==> src/rtl/parallel_to_serial_if.sv <==
// rtl/parallel_to_serial_if.sv - parallel block input / serial sample output bundle
interface parallel_to_serial_if #(
    parameter int P_SIZE = 16,
    parameter int DATA_W = 9
);
    logic signed [DATA_W-1:0] data_in_i [P_SIZE-1:0];
    logic signed [DATA_W-1:0] data_in_q [P_SIZE-1:0];
    logic                     valid_in;
    logic signed [DATA_W-1:0] data_out_i;
    logic signed [DATA_W-1:0] data_out_q;
    logic                     valid_out;
    logic                     sop_out;
    logic                     eop_out;
    logic                     overflow;

    modport master (
        output data_in_i, data_in_q, valid_in,
        input  data_out_i, data_out_q, valid_out, sop_out, eop_out, overflow
    );

    modport slave (
        input  data_in_i, data_in_q, valid_in,
        output data_out_i, data_out_q, valid_out, sop_out, eop_out, overflow
    );
endinterface

==> src/rtl/parallel_to_serial.sv <==
// rtl/parallel_to_serial.sv - ping-pong buffered parallel I/Q block to serial stream
module parallel_to_serial #(
    parameter int P_SIZE = 16,
    parameter int DATA_W = 9
) (
    input  logic                 clk,
    input  logic                 rstn,
    parallel_to_serial_if.slave  bus
);
    localparam int CW = $clog2(P_SIZE);
    localparam logic [CW-1:0] LAST = CW'(P_SIZE - 1);

    typedef enum logic {S_IDLE, S_ACTIVE} state_t;

    state_t                   state, state_nxt;
    logic [CW-1:0]            cnt;
    logic [1:0]               full, full_nxt;
    logic                     wr_sel, rd_sel;
    logic                     rel, cap, drop;
    logic signed [DATA_W-1:0] bank_i [2][P_SIZE];
    logic signed [DATA_W-1:0] bank_q [2][P_SIZE];
    logic signed [DATA_W-1:0] out_i, out_q;
    logic                     out_v, out_sop, out_eop, ovf;

    // A block may land in the bank being drained on the very edge its last sample leaves
    always_comb begin
        rel      = (state == S_ACTIVE) && (cnt == LAST);
        cap      = bus.valid_in && (!full[wr_sel] || (rel && (rd_sel == wr_sel)));
        drop     = bus.valid_in && !cap;
        full_nxt = full;
        if (rel) full_nxt[rd_sel] = 1'b0;
        if (cap) full_nxt[wr_sel] = 1'b1;
    end

    always_comb begin
        state_nxt = state;
        case (state)
            S_IDLE:   if (full[rd_sel]) state_nxt = S_ACTIVE;
            S_ACTIVE: if (rel && !(full[~rd_sel] || (cap && (wr_sel != rd_sel))))
                          state_nxt = S_IDLE;
            default:  state_nxt = S_IDLE;
        endcase
    end

    always_ff @(posedge clk or negedge rstn) begin
        if (!rstn) state <= S_IDLE;
        else       state <= state_nxt;
    end

    always_ff @(posedge clk) begin
        if (cap) begin
            for (int k = 0; k < P_SIZE; k++) begin
                bank_i[wr_sel][k] <= bus.data_in_i[k];
                bank_q[wr_sel][k] <= bus.data_in_q[k];
            end
        end
    end

    always_ff @(posedge clk or negedge rstn) begin
        if (!rstn) begin
            full    <= 2'b00;
            wr_sel  <= 1'b0;
            rd_sel  <= 1'b0;
            cnt     <= '0;
            out_i   <= '0;
            out_q   <= '0;
            out_v   <= 1'b0;
            out_sop <= 1'b0;
            out_eop <= 1'b0;
            ovf     <= 1'b0;
        end else begin
            full <= full_nxt;
            if (cap)  wr_sel <= ~wr_sel;
            if (rel)  rd_sel <= ~rd_sel;
            if (drop) ovf    <= 1'b1;
            if (state == S_ACTIVE) begin
                out_i   <= bank_i[rd_sel][cnt];
                out_q   <= bank_q[rd_sel][cnt];
                out_v   <= 1'b1;
                out_sop <= (cnt == '0);
                out_eop <= (cnt == LAST);
                cnt     <= cnt + CW'(1);
            end else if (full[rd_sel]) begin
                // Idle start: sample 0 goes out on the same edge the block is noticed
                out_i   <= bank_i[rd_sel][0];
                out_q   <= bank_q[rd_sel][0];
                out_v   <= 1'b1;
                out_sop <= 1'b1;
                out_eop <= 1'b0;
                cnt     <= CW'(1);
            end else begin
                out_v   <= 1'b0;
                out_sop <= 1'b0;
                out_eop <= 1'b0;
            end
        end
    end

    assign bus.data_out_i = out_i;
    assign bus.data_out_q = out_q;
    assign bus.valid_out  = out_v;
    assign bus.sop_out    = out_sop;
    assign bus.eop_out    = out_eop;
    assign bus.overflow   = ovf;
endmodule
==> src/flat_wrapper.sv <==
// flat-port wrapper written by rule: the top's interface ports become plain ports
module parallel_to_serial_flat 
#(
    parameter int P_SIZE = 16,
    parameter int DATA_W = 9
)
  (clk, rstn, bus_data_in_i, bus_data_in_q, bus_valid_in, bus_data_out_i, bus_data_out_q, bus_valid_out, bus_sop_out, bus_eop_out, bus_overflow);
  parallel_to_serial_if #(.P_SIZE(P_SIZE), .DATA_W(DATA_W)) bus_i ();
  input  logic clk;
  input  logic rstn;
  input wire logic [$bits(bus_i.data_in_i)-1:0] bus_data_in_i;
  input wire logic [$bits(bus_i.data_in_q)-1:0] bus_data_in_q;
  input wire logic [$bits(bus_i.valid_in)-1:0] bus_valid_in;
  output wire logic [$bits(bus_i.data_out_i)-1:0] bus_data_out_i;
  output wire logic [$bits(bus_i.data_out_q)-1:0] bus_data_out_q;
  output wire logic [$bits(bus_i.valid_out)-1:0] bus_valid_out;
  output wire logic [$bits(bus_i.sop_out)-1:0] bus_sop_out;
  output wire logic [$bits(bus_i.eop_out)-1:0] bus_eop_out;
  output wire logic [$bits(bus_i.overflow)-1:0] bus_overflow;
  assign bus_i.data_in_i = {>>{bus_data_in_i}};
  assign bus_i.data_in_q = {>>{bus_data_in_q}};
  assign bus_i.valid_in = bus_valid_in;
  assign bus_data_out_i = bus_i.data_out_i;
  assign bus_data_out_q = bus_i.data_out_q;
  assign bus_valid_out = bus_i.valid_out;
  assign bus_sop_out = bus_i.sop_out;
  assign bus_eop_out = bus_i.eop_out;
  assign bus_overflow = bus_i.overflow;
  parallel_to_serial #(.P_SIZE(P_SIZE), .DATA_W(DATA_W)) u_core (.clk(clk), .rstn(rstn), .bus(bus_i));
endmodule
==> config.mk <==
export PLATFORM = asap7
export DESIGN_NAME = parallel_to_serial_flat
export DESIGN_NICKNAME = d
export VERILOG_FILES = /design/src/rtl/parallel_to_serial_if.sv /design/src/rtl/parallel_to_serial.sv /design/src/flat_wrapper.sv
export SDC_FILE = /design/constraint.sdc
export NUM_CORES = 1
export LEC_CHECK = 0
export ABC_AREA = 1
export BUFFER_PORTS_ARGS = -buffer_cell BUFx4_ASAP7_75t_R
export CAP_MARGIN = 20
export CORE_MARGIN = 1
export CORE_UTILIZATION = 61
export CORNER = BC
export CTS_CLUSTER_DIAMETER = 15
export CTS_CLUSTER_SIZE = 24
export DETAILED_ROUTE_END_ITERATION = 10
export PLACE_DENSITY = 0.83
export SLEW_MARGIN = 10
export SYNTH_ARGS = -nofsm -noshare
export SYNTH_HDL_FRONTEND = slang
export SYNTH_SLANG_ARGS = --single-unit
export TNS_END_PERCENT = 10
==> constraint.sdc <==
# times in ps, capacitances in fF
create_clock -name clk -period 320 [get_ports clk]
set_input_delay 32 -clock clk [delete_from_list [all_inputs] [get_ports clk]]
set_output_delay 32 -clock clk [all_outputs]
set_load 0.5 [all_outputs]
==> results.sh, run 1 <==
export IMPL_hold_path_startpoint="bus_data_in_q[82]"
export IMPL_synth_cell_types=27
export IMPL_grt_usage_pct=16.24
export IMPL_initial_utilization_pct=61.79
export IMPL_wl_mm=14.43
export IMPL_fin_crit_sh_pct=116.7
export IMPL_drtIter0Drc=760
export IMPL_drcViolationCount=0
export IMPL_antenna_cells=0
export IMPL_hp_class="input port to register"
export IMPL_grt_overflow=0
export IMPL_status="finished, violations left"
export IMPL_final_cell_mix="NOR2x1, BUFx2, AOI21x1"
export IMPL_startpoint="u_core.cnt[1]"
export IMPL_ir_drop_mv=17.98
export IMPL_die_w_um=31.21
export IMPL_hold_path_depth=5
export IMPL_root_buffer="BUFx8"
export IMPL_wire_per_inst_um=2.334
export IMPL_path_max_fanout=124
export IMPL_grt_pass1_wl_mm=20.31
export IMPL_required_ps=405
export IMPL_slew_headroom_pct=-0.3346
export IMPL_violations="slew limit, setup timing"
export IMPL_num_vias=43317
export IMPL_clkSlewWorstSetupHoldPaths_ps=22
export IMPL_crit_type="register to register"
export IMPL_endpoint_kind="register"
export IMPL_max_cap_violations=0
export IMPL_first_pass_iters=4
export IMPL_avgSynthCellArea_sq_um=0.1172
export IMPL_synth_seq_cells=607
export IMPL_syn_area_sq_um=520.6
export IMPL_numClockSinks=607
export IMPL_skew_ps=21.01
export IMPL_synthTopCellsByArea="DFFHQNx1, NOR2x1, AOI21x1, NAND2x1, OAI21x1"
export IMPL_drive_gt1_share_pct=31.08
export IMPL_max_freq_ghz=2.677
export IMPL_fillerInstances=3449
export IMPL_ant_nets=0
export IMPL_fp_row_count=107
export IMPL_rsz0062_at_grt="true"
export IMPL_holdWs_ps=0.9423
export IMPL_htree_levels=1
export IMPL_cts_tree="built"
export IMPL_slew_violations=4
export IMPL_rr_startpoint="u_core.cnt[1]"
export IMPL_power_mw=21.38
export IMPL_num_nets_final=6201
export IMPL_core_sq_um=842.4
export IMPL_startpoint_type="register"
export IMPL_ff2ff_path_depth=11
export IMPL_numCtsBuffers=29
export IMPL_syn2layout_area_growth_pct=25.99
export IMPL_synth_top_area_share_pct=32.27
export IMPL_dieArea_sq_um=974.2
export IMPL_dieHeight_um=31.21
export IMPL_fin_ws_ps=-53.53
export IMPL_routabilityCongestion=0.5780
export IMPL_yosysSeqAreaShare_pct=34.52
export IMPL_yosysTopAreaCell="DFFHQNx1"
export IMPL_clock_latency_ps=91
export IMPL_hold_viol=0
export IMPL_leakagePower_nw=365.1
export IMPL_grt_pass1_vias=38346
export IMPL_yosysWarnings=1
export IMPL_clockBufferDepth=3
export IMPL_worst_pin_slew_ps=321.1
export IMPL_setup_violations=114
export IMPL_hpwl_mm=7.933
export IMPL_io_pins=313
export IMPL_final_common_cell="NOR2x1"
export IMPL_powerDensity_mw_per_mm2=32590
export IMPL_grt_max_degree=133
export IMPL_synthCells=4443
export IMPL_fin_crit_ps=373.5
export IMPL_portBuffers=312
export IMPL_via_per_inst=7.004
export IMPL_post_route_util_pct=77.85
export IMPL_arrival_ps=458
-- worst max-delay path, cell delays in order (launching register included) --
cell         delay [ps]
DFFASRHQNx1          52
NOR2x2               13
AND2x2               18
NAND2x1              13
NOR2x2               15
NAND2x1              16
AOI21x1              21
BUFx3                32
BUFx24               29
AOI21x1              41
NOR2x1               16
BUFx2                17
-- cells by family (layout without fill, tap and decap cells) --
family | after synthesis | count (layout) | synth area share (%)
AOI/OAI and AO/OA | 1103 | 1103 | 24.33
xor gates and xnor gates | 3 | 3 | 0.09243
buffers and inverters | 924 | 2368 | 9.769
DFF | 607 | 607 | 34.52
other | 1 | 31 | 0.008402
and+or+nand+nor | 1805 | 1805 | 31.27
-- where the power goes --
group | total [mW] | switching (mW) | internal [mW]
Combinational | 13.0 | 8.29 | 4.70
Clock | 1.85 | 1.01 | 0.841
Sequential | 6.53 | 0.891 | 5.64
-- per-stage QoR --
stage                     area (sq um)  setup WS (ps)  cells  setup TNS (ps)
final                            655.9         -53.53   6185           -1963
after detailed placement         549.4          29.76   4831               0
after global placement           549.4          32.31   4831               0
after global routing             655.9         -19.70   6185          -339.6
after CTS                        630.5          21.72   5844               0
after floorplan                  521.9          60.89   4473               0
-- layer usage --
layer / GRT usage [%] / vias to the layer above / routed length, um
M1: - / 16491 / -
M5: 2.931 / 0 / 537
M4: 2.752 / 434 / 1828
M3: 36.47 / 3384 / 7704
M6: 0 / 0 / 0
M2: 36.09 / 23008 / 4364
M7: 0 / - / 0
-- final timing paths --
| kind | to | slack [ps] |
|---|---|---|
| max | u_core.bank_q[1][35] | -54 |
| max in group asynchronous | u_core.cnt[3] | 273 |
| min reg2reg | u_core.bank_i[0][51] | 45 |
| min | u_core.bank_q[1][55] | 0.9 |
| max reg2reg | u_core.bank_q[1][35] | -54 |
| min in group asynchronous | u_core.bus.data_out_q[0] | 7 |
-- synth_stat cells --
cell and n:
NAND2x1 362, OAI22x1 3, OAI21x1 242, TIEHIx1 1, DFFASRHQNx1 31, AO22x1 2, DFFHQNx1 576, AND2x2 19
AO21x1 48, BUFx6f 2, AOI211x1 1, XOR2x2 2, NOR3x1 1, BUFx3 73, AOI21x1 752, AO32x1 3
OA21x2 52, BUFx4f 2, BUFx5 1, NAND3x1 63, XNOR2x2 1, BUFx4 2, BUFx2 230, NAND2x2 2
INVx1 614, NOR2x2 2, NOR2x1 1356
-- flip-flops by register name (all words and copies together), names as in the netlist --
signal                 cells
u_core.bus.valid_out       1
u_core.bus.sop_out         1
u_core.cnt                 4
u_core.bus.overflow        1
u_core.bank_q            288
u_core.bus.data_out_i      9
u_core.rd_sel              1
u_core.full                2
u_core.state               1
u_core.bus.eop_out         1
u_core.bus.data_out_q      9
u_core.bank_i            288
u_core.wr_sel              1
-- cell type report --
type / instances / area, sq um / share of cell area, %
tie cells: 31 / 1.356 / 0.2067
inverters: 614 / 26.93 / 4.106
clock buffers: 36 / 9.375 / 1.429
repair buffers: 1716 / 139.9 / 21.33
flip-flops and latches: 607 / 179.7 / 27.40
multi-input cells: 2911 / 290.2 / 44.25
well taps: 268 / 7.815 / 1.192
clock inverters: 2 / 0.5540 / 0.08448
-- timing repair --
item / in CTS / in global routing
endpoints found under the setup margin: 0 / 20
gates resized for setup: 0 / 3
hold buffers: 975 / 340
setup buffers: 0 / 0
endpoints found under the hold margin: 608 / 230
Note: power is estimated with default switching activity, not from simulation.
==> inputs of run 2 (changes only) <==
- ABC_AREA: 1 -> default
- CORE_UTILIZATION: 61 -> 64
- PLACE_DENSITY: 0.83 -> 0.87
- SKIP_LAST_GASP: default -> 1
- clock period: 320 -> 460 ps (I/O delays scaled with it)
==> run 2 against run 1 <==
Compared with the run above: the flow now finishes without violations; clock-buffer cell count shrank 1; worst setup slack better by 130 ps; critical path depth fell by 4; flip-flop and latch count stayed put; clock power is 33% lower; register-to-register slack gained 130 ps; final cell count down 34%; sequential share of layout area up 10 points; first-iteration DRC count increased by 11%; fmax down 2.8%; core utilization down 0.67 points; synthesized cell count down 31%.
==> results.sh, run 2 <==
export IMPL_status="complete, no violations"
export IMPL_synth_ff_type="DFFHQNx1"
export IMPL_hpwl_mm=6.405
export IMPL_drive_gt1_share_pct=42.27
export IMPL_powerDensity_mw_per_mm2=23540
export IMPL_io_pins=313
export IMPL_syn2layout_area_growth_pct=19.23
export IMPL_grt_max_degree=143
export IMPL_yosysMostFrequentCell="DFFHQNx1"
export IMPL_syn_area_sq_um=402.9
export IMPL_final_common_cell="BUFx2"
export IMPL_yosysWarnings=1
export IMPL_fillerInstances=2523
export IMPL_synthArstFlopShare_pct=5.107
export IMPL_fin_area_sq_um=480.4
export IMPL_synth_seq_cells=607
export IMPL_skew_ps=9.651
export IMPL_root_buffer="BUFx8"
export IMPL_clkSlewWorstSetupHoldPaths_ps=16
export IMPL_drcViolationCount=0
export IMPL_initial_utilization_pct=64.73
export IMPL_portBuffers=312
export IMPL_avgSynthCellArea_sq_um=0.1305
export IMPL_die_w_um=27.09
export IMPL_crit_type="register to register"
export IMPL_slowest_delay_ps=91
export IMPL_seq_area_sq_um=179.7
export IMPL_drtIter0Drc=841
export IMPL_top_regs="u_core.bank_i (288), u_core.bank_q (288)"
export IMPL_fin_ws_ps=75.53
export IMPL_endpoint_kind="register"
export IMPL_num_vias=31494
export IMPL_multiInputGateArea_sq_um=193.4
export IMPL_path_max_fanout=102
export IMPL_fp_row_count=92
export IMPL_hold_path_depth=3
export IMPL_critPathTopFamily="simple AND/OR/NAND/NOR gates"
export IMPL_grt_overflow=0
export IMPL_yosysSeqAreaShare_pct=44.61
export IMPL_first_pass_iters=4
export IMPL_ctsResizeCount=0
export IMPL_cp_cell_sequence="OR4x1 -> OR3x1 -> AND3x2 -> NOR3x2 -> BUFx6f -> NOR2x1 -> AO21x1"
export IMPL_worst_path_buf_inv=1
export IMPL_cp_slowest_cell="DFFASRHQNx1"
export IMPL_grt_pass1_vias=28982
export IMPL_ys_top_cells_by_count="DFFHQNx1, NAND2x1, AO21x1, OA21x2, NOR2x1"
export IMPL_grt_usage_pct=16.34
export IMPL_num_nets_final=4156
export IMPL_yosysTopAreaCell="DFFHQNx1"
export IMPL_arrival_ps=457
export IMPL_numClockSinks=607
export IMPL_rr_startpoint="u_core.cnt[1]"
export IMPL_fin_setup_tns_ps=0
export IMPL_ant_nets=0
export IMPL_ff2ff_path_depth=7
export IMPL_hp_class="input port to register"
export IMPL_timing_rr_end="u_core.bank_i[1][75]"
export IMPL_cts_setup_buffers=0
export IMPL_clock_latency_ps=80
export IMPL_fin_crit_sh_pct=83.58
export IMPL_wire_per_inst_um=2.565
export IMPL_grt_pass1_wl_mm=15.51
export IMPL_slew_violations=0
export IMPL_numCtsBuffers=29
export IMPL_dieHeight_um=27.09
export IMPL_placed_area_sq_um=426.2
export IMPL_synthTopCellsByArea="DFFHQNx1, NAND2x1, OA21x2, AO21x1, NOR2x1"
export IMPL_dieArea_sq_um=733.9
export IMPL_reg2reg_slack_ps=76
export IMPL_routabilityCongestion=0.5856
export IMPL_cts_tree="built"
export IMPL_place_ws_ps=121.7
export IMPL_synthCells=3087
export IMPL_hold_end="u_core.bank_q[0][41]"
export IMPL_wl_mm=10.40
export IMPL_required_ps=532
export IMPL_antenna_cells=0
export IMPL_fin_crit_ps=384.5
export IMPL_startpoint_type="register"
export IMPL_core_sq_um=622.4
export IMPL_htree_levels=1
export IMPL_clockBufferDepth=3
export IMPL_max_cap_violations=0
export IMPL_synth_top_area_share_pct=41.69
export IMPL_slew_headroom_pct=13.72
export IMPL_synth_cell_types=32
export IMPL_rsz0062_at_grt="false"
export IMPL_ir_drop_mv=9.157
export IMPL_final_cell_mix="BUFx2, DFFHQNx1, NAND2x1"
export IMPL_worst_pin_slew_ps=276.1
export IMPL_max_freq_ghz=2.601
export IMPL_via_per_inst=7.769
export IMPL_hold_path_startpoint="bus_data_in_q[104]"
export IMPL_setup_violations=0
export IMPL_leakagePower_nw=300.2
export IMPL_hold_viol=0
run 2: routing by layer:
metal	global-route usage, %	vias to the layer above	wire length (um)
M7	0	-	0
M6	0	0	1
M5	3.431	2	343
M4	3.996	320	1417
M3	35.98	2485	5390
M2	35.64	16912	3243
M1	-	11775	-
run 2: how the worst max path moves through the flow:
stage	slack, ps	depth (start not counted)	startpoint	endpoint
final	76	7	u_core.cnt[1]	u_core.bank_i[1][75]
after global routing	92	7	u_core.cnt[1]	u_core.bank_q[0][110]
after CTS	118	7	u_core.rd_sel	u_core.bus.data_out_q[1]
after detailed placement	122	7	u_core.rd_sel	u_core.bank_q[1][121]
after global placement	124	7	u_core.cnt[1]	u_core.bank_q[0][65]
after floorplan	226	10	u_core.cnt[3]	u_core.bank_q[0][141]
run 2: timing repair:
action,4_1_cts,5_1_grt
hold buffers,550,55
endpoints found under the hold margin,609,74
setup endpoints to repair,0,0
run 2: cell families (layout without fill, tap and decap cells):
logic type	after synthesis	count (layout)	synth area share, %
xor+xnor	3	3	0.1194
buf+inv	457	1210	7.390
flops	607	607	44.61
other cells	1	31	0.01086
compound gates	996	996	25.46
simple gates	1023	1023	22.42
run 2: final cells by class:
cell class | instances | share of cell area [%]
Tap cell | 184 | 1.117
Clock buffer | 35 | 1.936
Clock inverter | 1 | 0.08499
Inverter | 220 | 2.012
Tie cell | 31 | 0.2823
Multi-Input combinational cell | 2022 | 40.27
Sequential cell | 607 | 37.41
Timing Repair Buffer | 954 | 16.88
run 2: power breakdown:
group | total (mW) | leakage [nW] | internal, mW | switching, mW
Sequential | 4.76 | 89.6 | 3.91 | 0.852
Clock | 1.24 | 9.43 | 0.574 | 0.669
Combinational | 5.30 | 201 | 2.89 | 2.41
run 2: through the flow:
stage	total power, mW	utilization, %	hold slack [ps]	std cells
global placement	9.746	68.48	43.74	3412
detailed placement	9.839	68.48	43.78	3412
finish	11.31	77.18	1.846	4054
CTS	11.13	76.49	0.02450	3998
floorplan	9.185	-	29.10	3117
global route	11.55	77.18	-0.2885	4054
run 2: worst register-to-register path: stages, from the launching register on:
cell	delay, ps
DFFASRHQNx1	91
OR4x1	50
OR3x1	26
AND3x2	21
NOR3x2	30
BUFx6f	36
NOR2x1	105
AO21x1	21
==> inputs of run 3 (changes only) <==
- CORE_UTILIZATION: 64 -> 54
- PLACE_DENSITY: 0.87 -> 0.78
- clock period: 460 -> 340 ps (I/O delays scaled with it)
==> run 3 against run 2 <==
Compared with the run above: the flow now finishes with violations (setup timing); largest power group unchanged; largest cell class unchanged; global-route usage down 2.2 points; final cell count up 15%; clock-buffer cell count did not move; clock power up 35%; sequential power increased by 35%; flip-flop and latch count unchanged; sequential share of layout area down 3.0 points.
==> results.sh, run 3 (synthesis results as in run 2) <==
export IMPL_status="finished, violations left"
export IMPL_violations="setup timing"
export IMPL_crit_type="register to register"
export IMPL_grt_usage_pct=14.13
export IMPL_place_ws_ps=62.37
export IMPL_wl_mm=11.13
export IMPL_initial_utilization_pct=54.72
export IMPL_drive_gt1_share_pct=49.25
export IMPL_fin_setup_tns_ps=-377.2
export IMPL_max_cap_violations=0
export IMPL_fin_crit_ps=376.7
export IMPL_cts_tree="built"
export IMPL_hpwl_mm=6.903
export IMPL_startpoint="u_core.rd_sel"
export IMPL_root_buffer="BUFx8"
export IMPL_drtIter0Drc=891
export IMPL_grt_max_degree=160
export IMPL_wire_per_inst_um=2.391
export IMPL_arrival_ps=445
export IMPL_num_vias=33652
export IMPL_fin_ws_ps=-36.66
export IMPL_ctsResizeCount=0
export IMPL_core_sq_um=736.3
export IMPL_dieArea_sq_um=859.3
export IMPL_critPathTopFamily="compound AO/OA/AOI/OAI gates"
export IMPL_p_sw_mw=5.564
export IMPL_grt_overflow=0
export IMPL_via_per_inst=7.232
export IMPL_required_ps=409
export IMPL_holdWs_ps=0.5480
export IMPL_top_regs="u_core.bank_i (288), u_core.bank_q (288)"
export IMPL_timing_rr_end="u_core.bus.data_out_q[2]"
export IMPL_grt_pass1_vias=29424
export IMPL_clock_latency_ps=80
export IMPL_fin_crit_sh_pct=110.8
export IMPL_p_int_mw=10.66
export IMPL_worst_pin_slew_ps=317.7
export IMPL_powerDensity_mw_per_mm2=31030
export IMPL_seq_power_share_pct=39.6
export IMPL_cts_setup_buffers=0
export IMPL_leakagePower_nw=327.5
export IMPL_slowest_delay_ps=91
export IMPL_hold_viol=0
export IMPL_path_max_fanout=89
export IMPL_max_freq_ghz=2.655
export IMPL_final_common_cell="BUFx2"
export IMPL_setup_violations=24
export IMPL_skew_ps=9.934
export IMPL_switching_share_pct=34.30
export IMPL_drcViolationCount=0
export IMPL_endpoint_kind="register"
export IMPL_numClockSinks=607
export IMPL_rr_startpoint="u_core.rd_sel"
export IMPL_antenna_cells=0
export IMPL_post_route_util_pct=70.99
export IMPL_ff2ff_path_depth=6
export IMPL_hold_path_startpoint="bus_data_in_q[16]"
export IMPL_cp_slowest_cell="OA211x2"
export IMPL_combPwrFrac_pct=50.0
export IMPL_crit_top_cell="OA21x2"
export IMPL_hp_class="input port to register"
export IMPL_slew_headroom_pct=0.7109
export IMPL_die_w_um=29.31
export IMPL_io_pins=313
export IMPL_grt_pass1_wl_mm=15.72
export IMPL_ant_nets=0
export IMPL_worst_path_buf_inv=1
export IMPL_clockBufferDepth=3
export IMPL_num_nets_final=4688
export IMPL_dieHeight_um=29.31
export IMPL_portBuffers=312
export IMPL_startpoint_type="register"
export IMPL_cp_cell_sequence="BUFx6f -> OA211x2 -> OA21x2 -> OR4x1 -> AND3x1 -> OA21x2"
export IMPL_hold_path_depth=4
export IMPL_routabilityCongestion=0.5957
export IMPL_final_cell_mix="BUFx2, DFFHQNx1, NAND2x1"
export IMPL_first_pass_iters=4
export IMPL_ir_drop_mv=13.94
export IMPL_fp_row_count=100
export IMPL_clock_power_share_pct=10.4
export IMPL_power_mw=16.22
export IMPL_slew_violations=0
export IMPL_numCtsBuffers=29
export IMPL_syn2layout_area_growth_pct=29.74
export IMPL_reg2reg_slack_ps=-37
export IMPL_htree_levels=1
export IMPL_hold_end="u_core.bank_q[0][133]"
export IMPL_clkSlewWorstSetupHoldPaths_ps=17
-- run 3: power by group through the flow --
stage          registers [mW]  logic [mW]  clock network (mW)
6_report                 6.43        8.11                1.68
5_1_grt                  6.50        8.36                1.75
4_1_cts                  6.41        7.60                1.68
3_5_place_dp             6.50        6.89                   0
3_3_place_gp             6.47        6.81                   0
2_1_floorplan            6.37        6.06                   0
-- run 3: what timing repair did --
item | in CTS | in global routing
endpoints found under the hold margin | 609 | 250
hold buffers | 711 | 389
endpoints found under the setup margin | 0 | 0
-- run 3: stage by stage --
step	cell area, sq um	instances
finish	522.7	4653
global route	522.7	4653
CTS	494.3	4264
detailed placement	432.8	3517
global placement	432.8	3517
floorplan	404.2	3117
-- run 3: final cells by class --
class                      instances  area (sq um)
multi-input combinational       2022         193.4
timing repair buffer            1486         121.5
inverter                         220         9.667
tie                               31         1.356
clock buffer                      35         9.302
tap                              251         7.319
fill                            3225         213.6
clock inverter                     1        0.4082
sequential                       607         179.7
-- run 3: how the worst max path moves through the flow --
stage               cells past startpoint                        to
floorplan                              10     u_core.bank_q[0][141]
global placement                        7     u_core.bank_q[0][103]
detailed placement                      7      u_core.bank_q[0][89]
CTS                                     9     u_core.bank_q[1][136]
global route                            6  u_core.bus.data_out_q[2]
finish                                  6  u_core.bus.data_out_q[2]
-- run 3: worst reg2reg max path: stages (launching register included) --
cell	delay [ps]
DFFASRHQNx1	68
BUFx6f	29
OA211x2	189
OA21x2	20
OR4x1	26
AND3x1	17
OA21x2	18
-- run 3: metal layers --
metal  vias to the layer above  wire (um)  track usage [%]
M7                           -          0                0
M6                           0          0                0
M5                           2        399            3.294
M4                         332       1271            3.002
M3                        2412       5733            30.12
M2                       18067       3721            32.22
M1                       12839          -                -
